**config.mk**
```make
export PLATFORM = asap7
export DESIGN_NAME = moore_seq_driver
export DESIGN_NICKNAME = d
export VERILOG_FILES = /design/src/rtl/moore_seq_driver.sv
export SDC_FILE = /design/constraint.sdc
export NUM_CORES = 1
export LEC_CHECK = 0
export ABC_AREA = 0
export ABC_CLOCK_PERIOD_IN_PS = 250
export BUFFER_PORTS_ARGS = -buffer_cell BUFx2_ASAP7_75t_R
export CORE_MARGIN = 1
export CORE_UTILIZATION = 50
export CORNER = TC
export CTS_CLUSTER_DIAMETER = 50
export DETAILED_ROUTE_END_ITERATION = 10
export GPL_TIMING_DRIVEN = 0
export PLACE_DENSITY = 0.78
export SKIP_LAST_GASP = 1
export SLEW_MARGIN = 25
export SYNTH_ARGS = -nofsm -noshare
export SYNTH_HDL_FRONTEND = slang
export SYNTH_SLANG_ARGS = --single-unit
```
**constraint.sdc**
```tcl
# times in ps, capacitances in fF
create_clock -name clock -period 250 [get_ports clock]
set_input_delay 37.5 -clock clock [delete_from_list [all_inputs] [get_ports clock]]
set_output_delay 37.5 -clock clock [all_outputs]
set_load 0.5 [all_outputs]
```
**src/rtl/moore_seq_driver.sv**
```systemverilog
// Drives a five-state Moore detector along shortest routes to requested states and shadows its state.
// Optional output checker is built when MOORE_DRV_CHECK_EN is defined.
module moore_seq_driver #(
    parameter int MAX_STEPS = 4,
    parameter bit PARK_EN   = 1'b1
) (
    input  logic       clock,
    input  logic       reset,
    input  logic       req_valid,
    input  logic [2:0] req_target,
    output logic       req_ready,
    output logic [1:0] drv_sym,
    input  logic       fsm_out,
    output logic [2:0] shadow_state,
    output logic       done,
    output logic [2:0] done_steps,
    output logic       done_err,
    input  logic       err_clr,
    output logic       mismatch
);

    typedef enum logic [1:0] {S_IDLE, S_RUN, S_DONE} ctl_e;

    localparam logic [2:0] MAX_L = 3'(MAX_STEPS);

    ctl_e       ctl_q, ctl_d;
    logic [2:0] shadow_q, shadow_d;
    logic [2:0] target_q, target_d;
    logic [2:0] steps_q, steps_d;
    logic       err_q, err_d;
    logic       at_target, timeout;

    function automatic logic [2:0] det_next(input logic [2:0] s, input logic [1:0] sym);
        logic [2:0] n;
        n = 3'd0;
        case (s)
            3'd0: case (sym)
                      2'b00:   n = 3'd0;
                      2'b01:   n = 3'd4;
                      2'b10:   n = 3'd1;
                      default: n = 3'd2;
                  endcase
            3'd1: n = (sym == 2'b00) ? 3'd0 : ((sym == 2'b10) ? 3'd2 : 3'd1);
            3'd2: n = sym[1] ? 3'd3 : 3'd1;
            3'd3: n = sym[0] ? 3'd4 : 3'd3;
            3'd4: n = (sym == 2'b11) ? 3'd4 : 3'd0;
            default: n = 3'd0;
        endcase
        return n;
    endfunction

    function automatic logic [1:0] route_sym(input logic [2:0] s, input logic [2:0] t);
        logic [1:0] r;
        r = 2'b00;
        case (s)
            3'd0: case (t)
                      3'd0:         r = 2'b00;
                      3'd1:         r = 2'b10;
                      3'd2, 3'd3:   r = 2'b11;
                      default:      r = 2'b01;
                  endcase
            3'd1: r = (t == 3'd2 || t == 3'd3) ? 2'b10 : 2'b00;
            3'd2: r = (t == 3'd3 || t == 3'd4) ? 2'b10 : 2'b00;
            3'd3: r = (t == 3'd3) ? 2'b00 : 2'b01;
            3'd4: r = (t == 3'd4) ? 2'b11 : 2'b00;
            default: r = 2'b00;
        endcase
        return r;
    endfunction

    // st2 has no self-loop, so its park symbol drifts the detector to st1
    function automatic logic [1:0] park_sym(input logic [2:0] s);
        logic [1:0] p;
        p = 2'b00;
        if (PARK_EN) begin
            if (s == 3'd1)      p = 2'b01;
            else if (s == 3'd4) p = 2'b11;
        end
        return p;
    endfunction

    assign at_target = (shadow_q == target_q);
    assign timeout   = (steps_q == MAX_L);

    always_ff @(posedge clock) begin
        if (reset) begin
            ctl_q    <= S_IDLE;
            shadow_q <= 3'd0;
            target_q <= 3'd0;
            steps_q  <= 3'd0;
            err_q    <= 1'b0;
        end else begin
            ctl_q    <= ctl_d;
            shadow_q <= shadow_d;
            target_q <= target_d;
            steps_q  <= steps_d;
            err_q    <= err_d;
        end
    end

    always_comb begin
        ctl_d    = ctl_q;
        target_d = target_q;
        steps_d  = steps_q;
        err_d    = err_q;
        case (ctl_q)
            S_IDLE: if (req_valid) begin
                target_d = req_target;
                steps_d  = 3'd0;
                err_d    = (req_target > 3'd4);
                ctl_d    = (req_target > 3'd4) ? S_DONE : S_RUN;
            end
            S_RUN: begin
                if (at_target) begin
                    ctl_d = S_DONE;
                end else if (timeout) begin
                    err_d = 1'b1;
                    ctl_d = S_DONE;
                end else begin
                    steps_d = steps_q + 3'd1;
                end
            end
            default: ctl_d = S_IDLE;
        endcase
    end

    always_comb begin
        req_ready  = (ctl_q == S_IDLE) && !reset;
        drv_sym    = park_sym(shadow_q);
        if (ctl_q == S_RUN && !at_target && !timeout)
            drv_sym = route_sym(shadow_q, target_q);
        done       = (ctl_q == S_DONE);
        done_steps = done ? steps_q : 3'd0;
        done_err   = done && err_q;
    end

    assign shadow_d     = det_next(shadow_q, drv_sym);
    assign shadow_state = shadow_q;

`ifdef MOORE_DRV_CHECK_EN
    logic rst_hold_q;
    logic mismatch_q, mismatch_d;

    function automatic logic exp_out(input logic [2:0] s);
        return (s == 3'd0) || (s == 3'd2) || (s == 3'd4);
    endfunction

    always_comb begin
        mismatch_d = mismatch_q;
        if (!rst_hold_q && (fsm_out != exp_out(shadow_q)))
            mismatch_d = 1'b1;
        else if (err_clr)
            mismatch_d = 1'b0;
    end

    always_ff @(posedge clock) begin
        if (reset) begin
            rst_hold_q <= 1'b1;
            mismatch_q <= 1'b0;
        end else begin
            rst_hold_q <= 1'b0;
            mismatch_q <= mismatch_d;
        end
    end

    assign mismatch = mismatch_q;
`else
    logic unused_chk;
    assign unused_chk = ^{fsm_out, err_clr};
    assign mismatch   = 1'b0;
`endif

endmodule
```
==> flow_metrics.tcl, run 1 <==
set metrics [dict create \
    crit_chain "BUFx6f -> XNOR2x1 -> AND3x4 -> OR3x2 -> AND3x2 -> AO21x2 -> BUFx2" \
    r2r_end "shadow_state[1]" \
    start_util 0.5279 \
    fin_skew_ps 2.785 \
    fmax_mhz 3113 \
    port_buffers 16 \
    die_w_um 7.353 \
    crit_path_top_delay_cell "DFFHQNx1" \
    synth_top_area_frac 0.2442 \
    r2r_start "shadow_state[1]" \
    routedWlPerCell_um 1.555 \
    drcViolationCount 0 \
    relSlewSlack 0.8616 \
    required_ps 213 \
    synth_warnings 1 \
    dp_cells 175 \
    utilization 0.6864 \
    grt_use_total 0.07551 \
    synth_area_um2 14.33 \
    hold_depth 3 \
    critPathKind "reg2out" \
    pin_count 20 \
    maxCapViolations 0 \
    critical-path-max-stage-delay_ps 55 \
    period_minus_slack_ps 321.3 \
    worst_slack_ps -71.27 \
    row_count 19 \
    grt_first_pass_wirelength_um 507 \
    crit_path_end_kind "primary output" \
    die_y_um 7.353 \
    finalCritPeriodShare 1.285 \
    crit_fanout 4 \
    core-area_um2 27.15 \
    num_antenna_cells 0 \
    setup_tns_ps -229.7 \
    synth_top_area_cell "DFFHQNx1" \
    cts_hold_buffers 0 \
    dieArea_um2 54.07 \
    clkTransAtPathRegs_ps 22 \
    rsz0062_at_grt "true" \
    worstSetupStartpointType "flop" \
    cts.htree.levels 1 \
    p_leak_nw 18.68 \
    syn_to_final_growth_pct 30.01 \
    grt_max_degree 11 \
    hold_path_class "in2reg" \
    final_cell_mix "20 x BUFx2, 15 x INVx1, 14 x BUFx3, 11 x AND3x1, 10 x DFFHQNx1" \
    clock_path_buffers 2 \
    viasPerCell 6.141 \
    layout-drive-gt1-share 0.5229 \
    status "finished, violations left" \
    wl_um 297 \
    drv_slew 0 \
    reg2reg_depth 9 \
    drt_iter0_drc 15 \
    min_from "reset" \
    antenna_left 0 \
    first_global_vias 1163 \
    arrival_ps 284 \
    stdcell_area_um2 18.63 \
    overflow 0 \
    final_nets 163 \
    vias 1173 \
    gp_congestion 0.4651 \
    syn_inst 121 \
    powerDensity_mw_per_mm2 19160 \
    hold_viol 0 \
    cts_root_buffer "BUFx2" \
    worst_pin_slew_ps 44.30 \
    final_common_cell "BUFx2" \
    fin_total_pwr_uw 357.0 \
    synth_area_leaders "DFFHQNx1 24%, AND3x1 7.3%, OA21x2 5.7%" \
    ir_worst_vdd_mv 11.31 \
    fill_cells 154 \
    syn_area_per_cell_um2 0.1184 \
    cts_tree "built" \
    clkSinkCount 12 \
    whs_endpoint "err_q" \
    placed_area_um2 16.81 \
    violations "setup timing" \
    worst-r2r-setup-slack_ps -32 \
    hpwl_um 207 \
    instances_no_fill 191 \
    clk_latency_ps 40 \
    syn-num-nets 129 \
    synthArstFlopShare 0 \
    setup_viol 6 \
    numCtsBuffers 3 \
    ys_types 34 \
    ys_seq_area_frac 0.2442 \
    first_pass_iters 2 \
    ys_ff_latch 12 \
    ys.flop_type "DFFHQNx1" \
]
area by class of cell:
type                       count  area (um^2)  area share
sequential                    12        3.528      0.1894
clock buffer                   3       0.2187     0.01174
inverter                      16       0.7144     0.03834
tie                            1      0.04374    0.002347
multi-input combinational     83        9.535      0.5117
tap                           38        1.108     0.05947
timing repair buffer          30        2.581      0.1385
buffer                         8       0.9040     0.04851
where the power goes:
group | internal (mW) | switching [mW] | total, mW
clock | 0.0124 | 0.0177 | 0.0301
combinational | 0.145 | 0.103 | 0.248
sequential | 0.0718 | 0.00684 | 0.0787
metrics by stage:
step / hold slack, ps / setup slack (ps)
5_1_grt: 15.56 / -80.97
3_5_place_dp: 62.72 / -42.90
3_3_place_gp: 62.64 / -41.93
4_1_cts: 15.94 / -72.89
6_report: 16.13 / -71.27
2_1_floorplan: 44.59 / -15.24
worst max-delay path, delay by kind of cell (launching register included):
family | cells | cell delay, ps
and+or+nand+nor | 3 | 98
DFF | 1 | 55
buffers and inverters | 2 | 42
AOI/OAI and AO/OA | 1 | 27
xor gates and xnor gates | 1 | 20
worst max path at each step:
stage	startpoint	to	cells past startpoint
after floorplan	target_q[2]	shadow_state[1]	6
after global placement	target_q[1]	drv_sym[0]	6
after detailed placement	target_q[1]	drv_sym[0]	6
after CTS	shadow_state[0]	drv_sym[1]	7
after global routing	shadow_state[0]	drv_sym[0]	7
final	shadow_state[0]	drv_sym[1]	7
kinds of logic (layout without fill, tap and decap cells):
logic type	Yosys count	count (layout)	share of synthesized area
other	1	1	0.003052
AO/OA/AOI/OAI	34	34	0.2930
AND/OR/NAND/NOR	44	44	0.2838
flip-flops	12	12	0.2442
buffers and inverters	25	57	0.1170
XOR/XNOR	5	5	0.05900
cells in the mapped netlist (2+ instances only):
cell,number
BUFx2,3
OAI21x1,4
INVx1,16
OR3x1,2
AO32x1,2
NAND2x1,9
AO21x2,2
AND3x2,2
DFFHQNx1,12
AND4x1,4
AND2x2,5
OA21x2,8
AND3x1,12
AO211x2,2
XNOR2x1,3
BUFx6f,4
OA211x2,3
BUFx3,2
AO21x1,7
NOR2x1,5
per-layer routing:
layer | global-route usage | part of all wire | vias up | routed length (um)
M3 | 0.1702 | 0.55 | 61 | 163
M1 | - | - | 477 | -
M4 | 0.02093 | 0.071 | 16 | 21
M7 | 0 | 0 | - | 0
M6 | 0 | 0 | 0 | 0
M2 | 0.1501 | 0.34 | 619 | 101
M5 | 0.02222 | 0.034 | 0 | 10
state kept, by name, summed over array words and instances (netlist names):
register,cells
ctl_q,2
shadow_state,3
err_q,1
target_q,3
steps_q,3
repair_timing:
item | CTS | global route
setup buffers | 14 | 0
pin swaps | 5 | 3
setup endpoints to repair | 10 | 7
gates resized for setup | 10 | 3
Note: power is estimated with default switching activity, not from simulation.
==> inputs of run 2 (changes only) <==
--- a/config.mk
+++ b/config.mk
@@ -7,12 +7,12 @@
 export LEC_CHECK = 0
 export ABC_AREA = 0
 export ABC_CLOCK_PERIOD_IN_PS = 250
-export BUFFER_PORTS_ARGS = -buffer_cell BUFx2_ASAP7_75t_R
 export CORE_MARGIN = 1
-export CORE_UTILIZATION = 50
+export CORE_UTILIZATION = 56
 export CORNER = TC
 export CTS_CLUSTER_DIAMETER = 50
 export DETAILED_ROUTE_END_ITERATION = 10
+export DONT_BUFFER_PORTS = 1
 export GPL_TIMING_DRIVEN = 0
 export PLACE_DENSITY = 0.78
 export SKIP_LAST_GASP = 1
==> flow_metrics.tcl, run 2 (same netlist as run 1, synthesis figures left out) <==
set metrics [dict create \
    status "finished, violations left" \
    violations "setup timing" \
    switching_share 0.3472 \
    r2r_start "shadow_state[1]" \
    syn_to_final_growth_pct 27.77 \
    drv_slew 0 \
    worst_slack_ps -56.06 \
    power.switching_uw 129.7 \
    row_count 18 \
    hold_viol 0 \
    overflow 0 \
    die_w_um 7.058 \
    start_util 0.5872 \
    wl_m3_um 142 \
    layout-drive-gt1-share 0.4966 \
    fin_skew_ps 2.503 \
    drt_iter0_drc 42 \
    final_cell_mix "16 x BUFx3, 14 x INVx1, 11 x AND3x1, 10 x BUFx6f, 10 x DFFHQNx1" \
    relSlewSlack 0.8523 \
    p_leak_nw 18.53 \
    worst_pin_slew_ps 47.26 \
    clock_power_share 0.105 \
    power.internal_uw 243.7 \
    clkSinkCount 12 \
    hold_ws_ps 6.393 \
    fmax_mhz 3267 \
    arrival_ps 269 \
    required_ps 213 \
    setup_tns_ps -288.5 \
    first_global_vias 1084 \
    viasPerCell 6.287 \
    cts.htree.levels 1 \
    clk_latency_ps 42 \
    final_common_cell "BUFx3" \
    maxCapViolations 0 \
    fill_cells 124 \
    wl_m4_um 30 \
    num_antenna_cells 0 \
    crit_path_start "target_q[2]" \
    worstSetupStartpointType "flop" \
    grt_first_pass_wirelength_um 485 \
    cts_root_buffer "BUFx2" \
    crit_path_end_kind "primary output" \
    clock_path_buffers 2 \
    cts_tree "built" \
    drcViolationCount 0 \
    core-area_um2 24.41 \
    powerDensity_mw_per_mm2 20390 \
    grt_use_total 0.07534 \
    pin_count 20 \
    hpwl_um 198.2 \
    port_buffers 0 \
    rsz0062_at_grt "true" \
    min_from "req_target[1]" \
    final_nets 154 \
    wl_um 283 \
    critPathKind "reg2out" \
    setup_viol 8 \
    gp_congestion 0.4778 \
    routedWlPerCell_um 1.564 \
    numCtsBuffers 3 \
    grt_max_degree 11 \
    ir_worst_vdd_mv 8.908 \
    antenna_left 0 \
    hold_path_class "in2reg" \
    comb_power_share 0.686 \
    die_y_um 7.058 \
    period_minus_slack_ps 306.1 \
    seqPwrFrac 0.209 \
    vias 1138 \
    first_pass_iters 3 \
    drt-m2-wl_um 102 \
    finalCritPeriodShare 1.224 \
    dieArea_um2 49.82 \
    utilization 0.7503 \
    clkTransAtPathRegs_ps 23 \
    crit_fanout 4 \
]
==> run 2: cell type report <==
| class | instances | area, um^2 | share of cell area |
|---|---|---|---|
| tie cells | 1 | 0.04374 | 0.002389 |
| flip-flops and latches | 12 | 3.528 | 0.1927 |
| plain buffers | 8 | 0.9040 | 0.04936 |
| multi-input cells | 83 | 9.550 | 0.5215 |
| inverters | 16 | 0.7290 | 0.03981 |
| repair buffers | 21 | 2.172 | 0.1186 |
| well taps | 36 | 1.050 | 0.05732 |
| clock buffers | 4 | 0.3353 | 0.01831 |
==> run 2: per-layer routing <==
layer / track usage / up-vias / share of wire
M2: 0.1649 / 598 / 0.36
M3: 0.1531 / 65 / 0.50
M6: 0 / 0 / 0
M4: 0.03506 / 14 / 0.11
M5: 0.01365 / 0 / 0.028
M1: - / 461 / -
M7: 0 / - / 0
==> run 2: worst max-delay path: stages (launching register included) <==
cell and delay [ps]:
DFFHQNx2 70, XNOR2x1 27, AND3x4 32, OR3x2 42
AND3x4 28, AO21x2 26
==> run 2: through the flow <==
stage	cells	cell area, um^2	setup WS [ps]	total power [mW]
3_5_place_dp	157	15.59	-30.69	0.2695
2_1_floorplan	121	14.54	-15.24	0.2539
5_1_grt	181	18.31	-62.37	0.3864
6_report	181	18.31	-56.06	0.3734
3_3_place_gp	157	15.59	-28.96	0.2663
4_1_cts	180	17.93	-54.64	0.3578
==> run 2: repair_timing <==
item,4_1_cts,5_1_grt
pin swaps,8,5
gates resized for setup,8,6
endpoints found under the setup margin,8,9
setup buffers,18,2
hold buffers,1,0
endpoints found under the hold margin,1,0
==> run 2: path summary, 6_finish.rpt <==
kind                                   endpoint  cells past startpoint  slack [ps]
worst max-delay path                 drv_sym[0]                      5         -56
worst min-delay path                target_q[1]                      1           6
worst max register to register  shadow_state[1]                     10         -48
worst min register to register            err_q                      3          81
==> run 2: power groups by stage <==
| stage | clock (mW) | combinational [mW] | sequential (mW) |
|---|---|---|---|
| after detailed placement | 0 | 0.187 | 0.0820 |
| after CTS | 0.0394 | 0.240 | 0.0779 |
| final | 0.0391 | 0.256 | 0.0782 |
| after global placement | 0 | 0.184 | 0.0818 |
| after global routing | 0.0410 | 0.267 | 0.0787 |
| after floorplan | 0 | 0.173 | 0.0811 |
==> inputs of run 3 (changes only) <==
--- a/config.mk
+++ b/config.mk
@@ -15,6 +15,8 @@
 export DONT_BUFFER_PORTS = 1
 export GPL_TIMING_DRIVEN = 0
 export PLACE_DENSITY = 0.78
+export RECOVER_POWER = 100
+export SETUP_SLACK_MARGIN = 40.0
 export SKIP_LAST_GASP = 1
 export SLEW_MARGIN = 25
 export SYNTH_ARGS = -nofsm -noshare
==> flow_metrics.tcl, run 3 (same netlist as run 1, synthesis figures left out) <==
set metrics [dict create \
    crit_chain "BUFx6f -> XNOR2x1 -> AND3x4 -> OR3x2 -> AND3x4 -> AO21x2" \
    drv_slew 0 \
    hold_depth 1 \
    num_antenna_cells 0 \
    min_from "req_target[2]" \
    worst_pin_slew_ps 46.67 \
    comb_power_share 0.686 \
    worstSetupStartpointType "flop" \
    clkSinkCount 12 \
    clkTransAtPathRegs_ps 25 \
    clk_latency_ps 42 \
    power.internal_uw 240.0 \
    worst_slack_ps -60.97 \
    r2r_end "shadow_state[1]" \
    grt_first_pass_wirelength_um 481 \
    dieArea_um2 49.82 \
    cts_tree "built" \
    port_buffers 0 \
    hold_path_class "in2reg" \
    core-area_um2 24.41 \
    required_ps 213 \
    vias 1195 \
    p_leak_nw 20.30 \
    placed_area_um2 15.59 \
    pin_count 20 \
    numCtsBuffers 3 \
    fmax_mhz 3216 \
    wl_um 314 \
    drcViolationCount 0 \
    finalCritPeriodShare 1.244 \
    seqPwrFrac 0.209 \
    critical-path-max-stage-delay_ps 56 \
    final_common_cell "BUFx3" \
    path_delay_family "simple AND/OR/NAND/NOR gates" \
    hold_viol 0 \
    stdcell_area_um2 19.58 \
    crit_path_start "shadow_state[0]" \
    hpwl_um 189.2 \
    critPathKind "reg2out" \
    setup_tns_ps -286.6 \
    grt_max_degree 11 \
    crit_path_end_kind "primary output" \
    utilization 0.8023 \
    whs_endpoint "target_q[2]" \
    instances_no_fill 187 \
    viasPerCell 6.390 \
    fill_cells 110 \
    drt_iter0_drc 10 \
    powerDensity_mw_per_mm2 19080 \
    final_cell_mix "16 x BUFx3, 13 x INVx1, 13 x BUFx6f, 11 x DFFHQNx1, 10 x AND3x1" \
    routedWlPerCell_um 1.679 \
    r2r_start "shadow_state[1]" \
    overflow 0 \
    arrival_ps 273 \
    syn_to_final_growth_pct 36.62 \
    antenna_left 0 \
    cts.htree.levels 1 \
    clock_power_share 0.105 \
    gp_congestion 0.4757 \
    power.switching_uw 133.6 \
    dp_cells 157 \
    relSlewSlack 0.8542 \
    status "finished, violations left" \
    crit_fanout 4 \
    clock_path_buffers 2 \
    violations "setup timing" \
    first_global_vias 1109 \
    grt_use_total 0.07412 \
    layout-drive-gt1-share 0.5563 \
    worst-r2r-setup-slack_ps -46 \
    maxCapViolations 0 \
    ir_worst_vdd_mv 9.934 \
    multi_input_area_um2 9.871 \
    rsz0062_at_grt "true" \
    cp_common_cell "AND3x4" \
    start_util 0.5872 \
    reg2reg_depth 10 \
    final_nets 160 \
    crit_buf_inv 1 \
    row_count 18 \
    die_w_um 7.058 \
    crit_path_top_delay_cell "DFFHQNx1" \
    cts_root_buffer "BUFx2" \
    period_minus_slack_ps 311.0 \
    final-seq-area_um2 3.514 \
    die_y_um 7.058 \
    fin_skew_ps 3.432 \
    dp_slack_ps -27.95 \
    switching_share 0.3576 \
    first_pass_iters 3 \
    setup_viol 8 \
]
-- run 3: cell types whose count changed in the layout (fill, tap and decap cells not counted), moves of 2 or more --
| cell | change |
|---|---|
| INVx4 | +2 |
| NAND2x1 | -4 |
| NAND2x2 | +4 |
| BUFx6f | +3 |
-- run 3: final cells by class --
type,count,share of cell area
tie,1,0.002234
buffer,9,0.05585
multi-input combinational,83,0.5041
inverter,16,0.04095
tap,36,0.05361
clock buffer,4,0.01713
sequential,12,0.1794
timing repair buffer,26,0.1467
-- run 3: power groups by stage --
stage | Clock, mW | Sequential [mW] | Combinational, mW
floorplan | 0 | 0.0811 | 0.173
global placement | 0 | 0.0819 | 0.185
detailed placement | 0 | 0.0821 | 0.186
CTS | 0.0397 | 0.0782 | 0.224
global route | 0.0412 | 0.0788 | 0.264
finish | 0.0393 | 0.0782 | 0.256
-- run 3: worst register-to-register path, delay by kind of cell (launching register included) --
family,cells,stage delay (ps)
AND/OR/NAND/NOR,4,94
flip-flops,1,57
buffers and inverters,4,89
AO/OA/AOI/OAI,1,24
XOR/XNOR,1,24
-- run 3: worst max path at each step --
stage                      end  slack, ps  cells after the start
2_1_floorplan  shadow_state[1]        -15                      6
3_3_place_gp   shadow_state[1]        -29                      6
3_5_place_dp   shadow_state[1]        -28                      7
4_1_cts             drv_sym[0]        -60                      7
5_1_grt             drv_sym[0]        -67                      6
6_report            drv_sym[0]        -61                      6
-- run 3: stage by stage --
| stage | power, mW | hold slack, ps |
|---|---|---|
| after global routing | 0.3844 | 4.569 |
| after CTS | 0.3421 | 6.418 |
| after detailed placement | 0.2685 | 45.40 |
| after floorplan | 0.2540 | 44.59 |
| final | 0.3736 | 6.883 |
| after global placement | 0.2666 | 45.29 |
-- run 3: timing repair --
action / in CTS / in global routing
endpoints found under the hold margin: 1 / 0
hold buffers: 1 / 0
setup buffers: 14 / 11
pin swaps: 12 / 8
gates resized for setup: 10 / 23
endpoints found under the setup margin: 19 / 21
-- run 3: per-layer routing --
metal,track usage,wire length (um),up-vias
M7,0,0,-
M6,0,0,0
M5,0.01536,7,0
M4,0.03172,26,13
M3,0.1550,167,64
M2,0.1575,113,646
M1,-,-,472
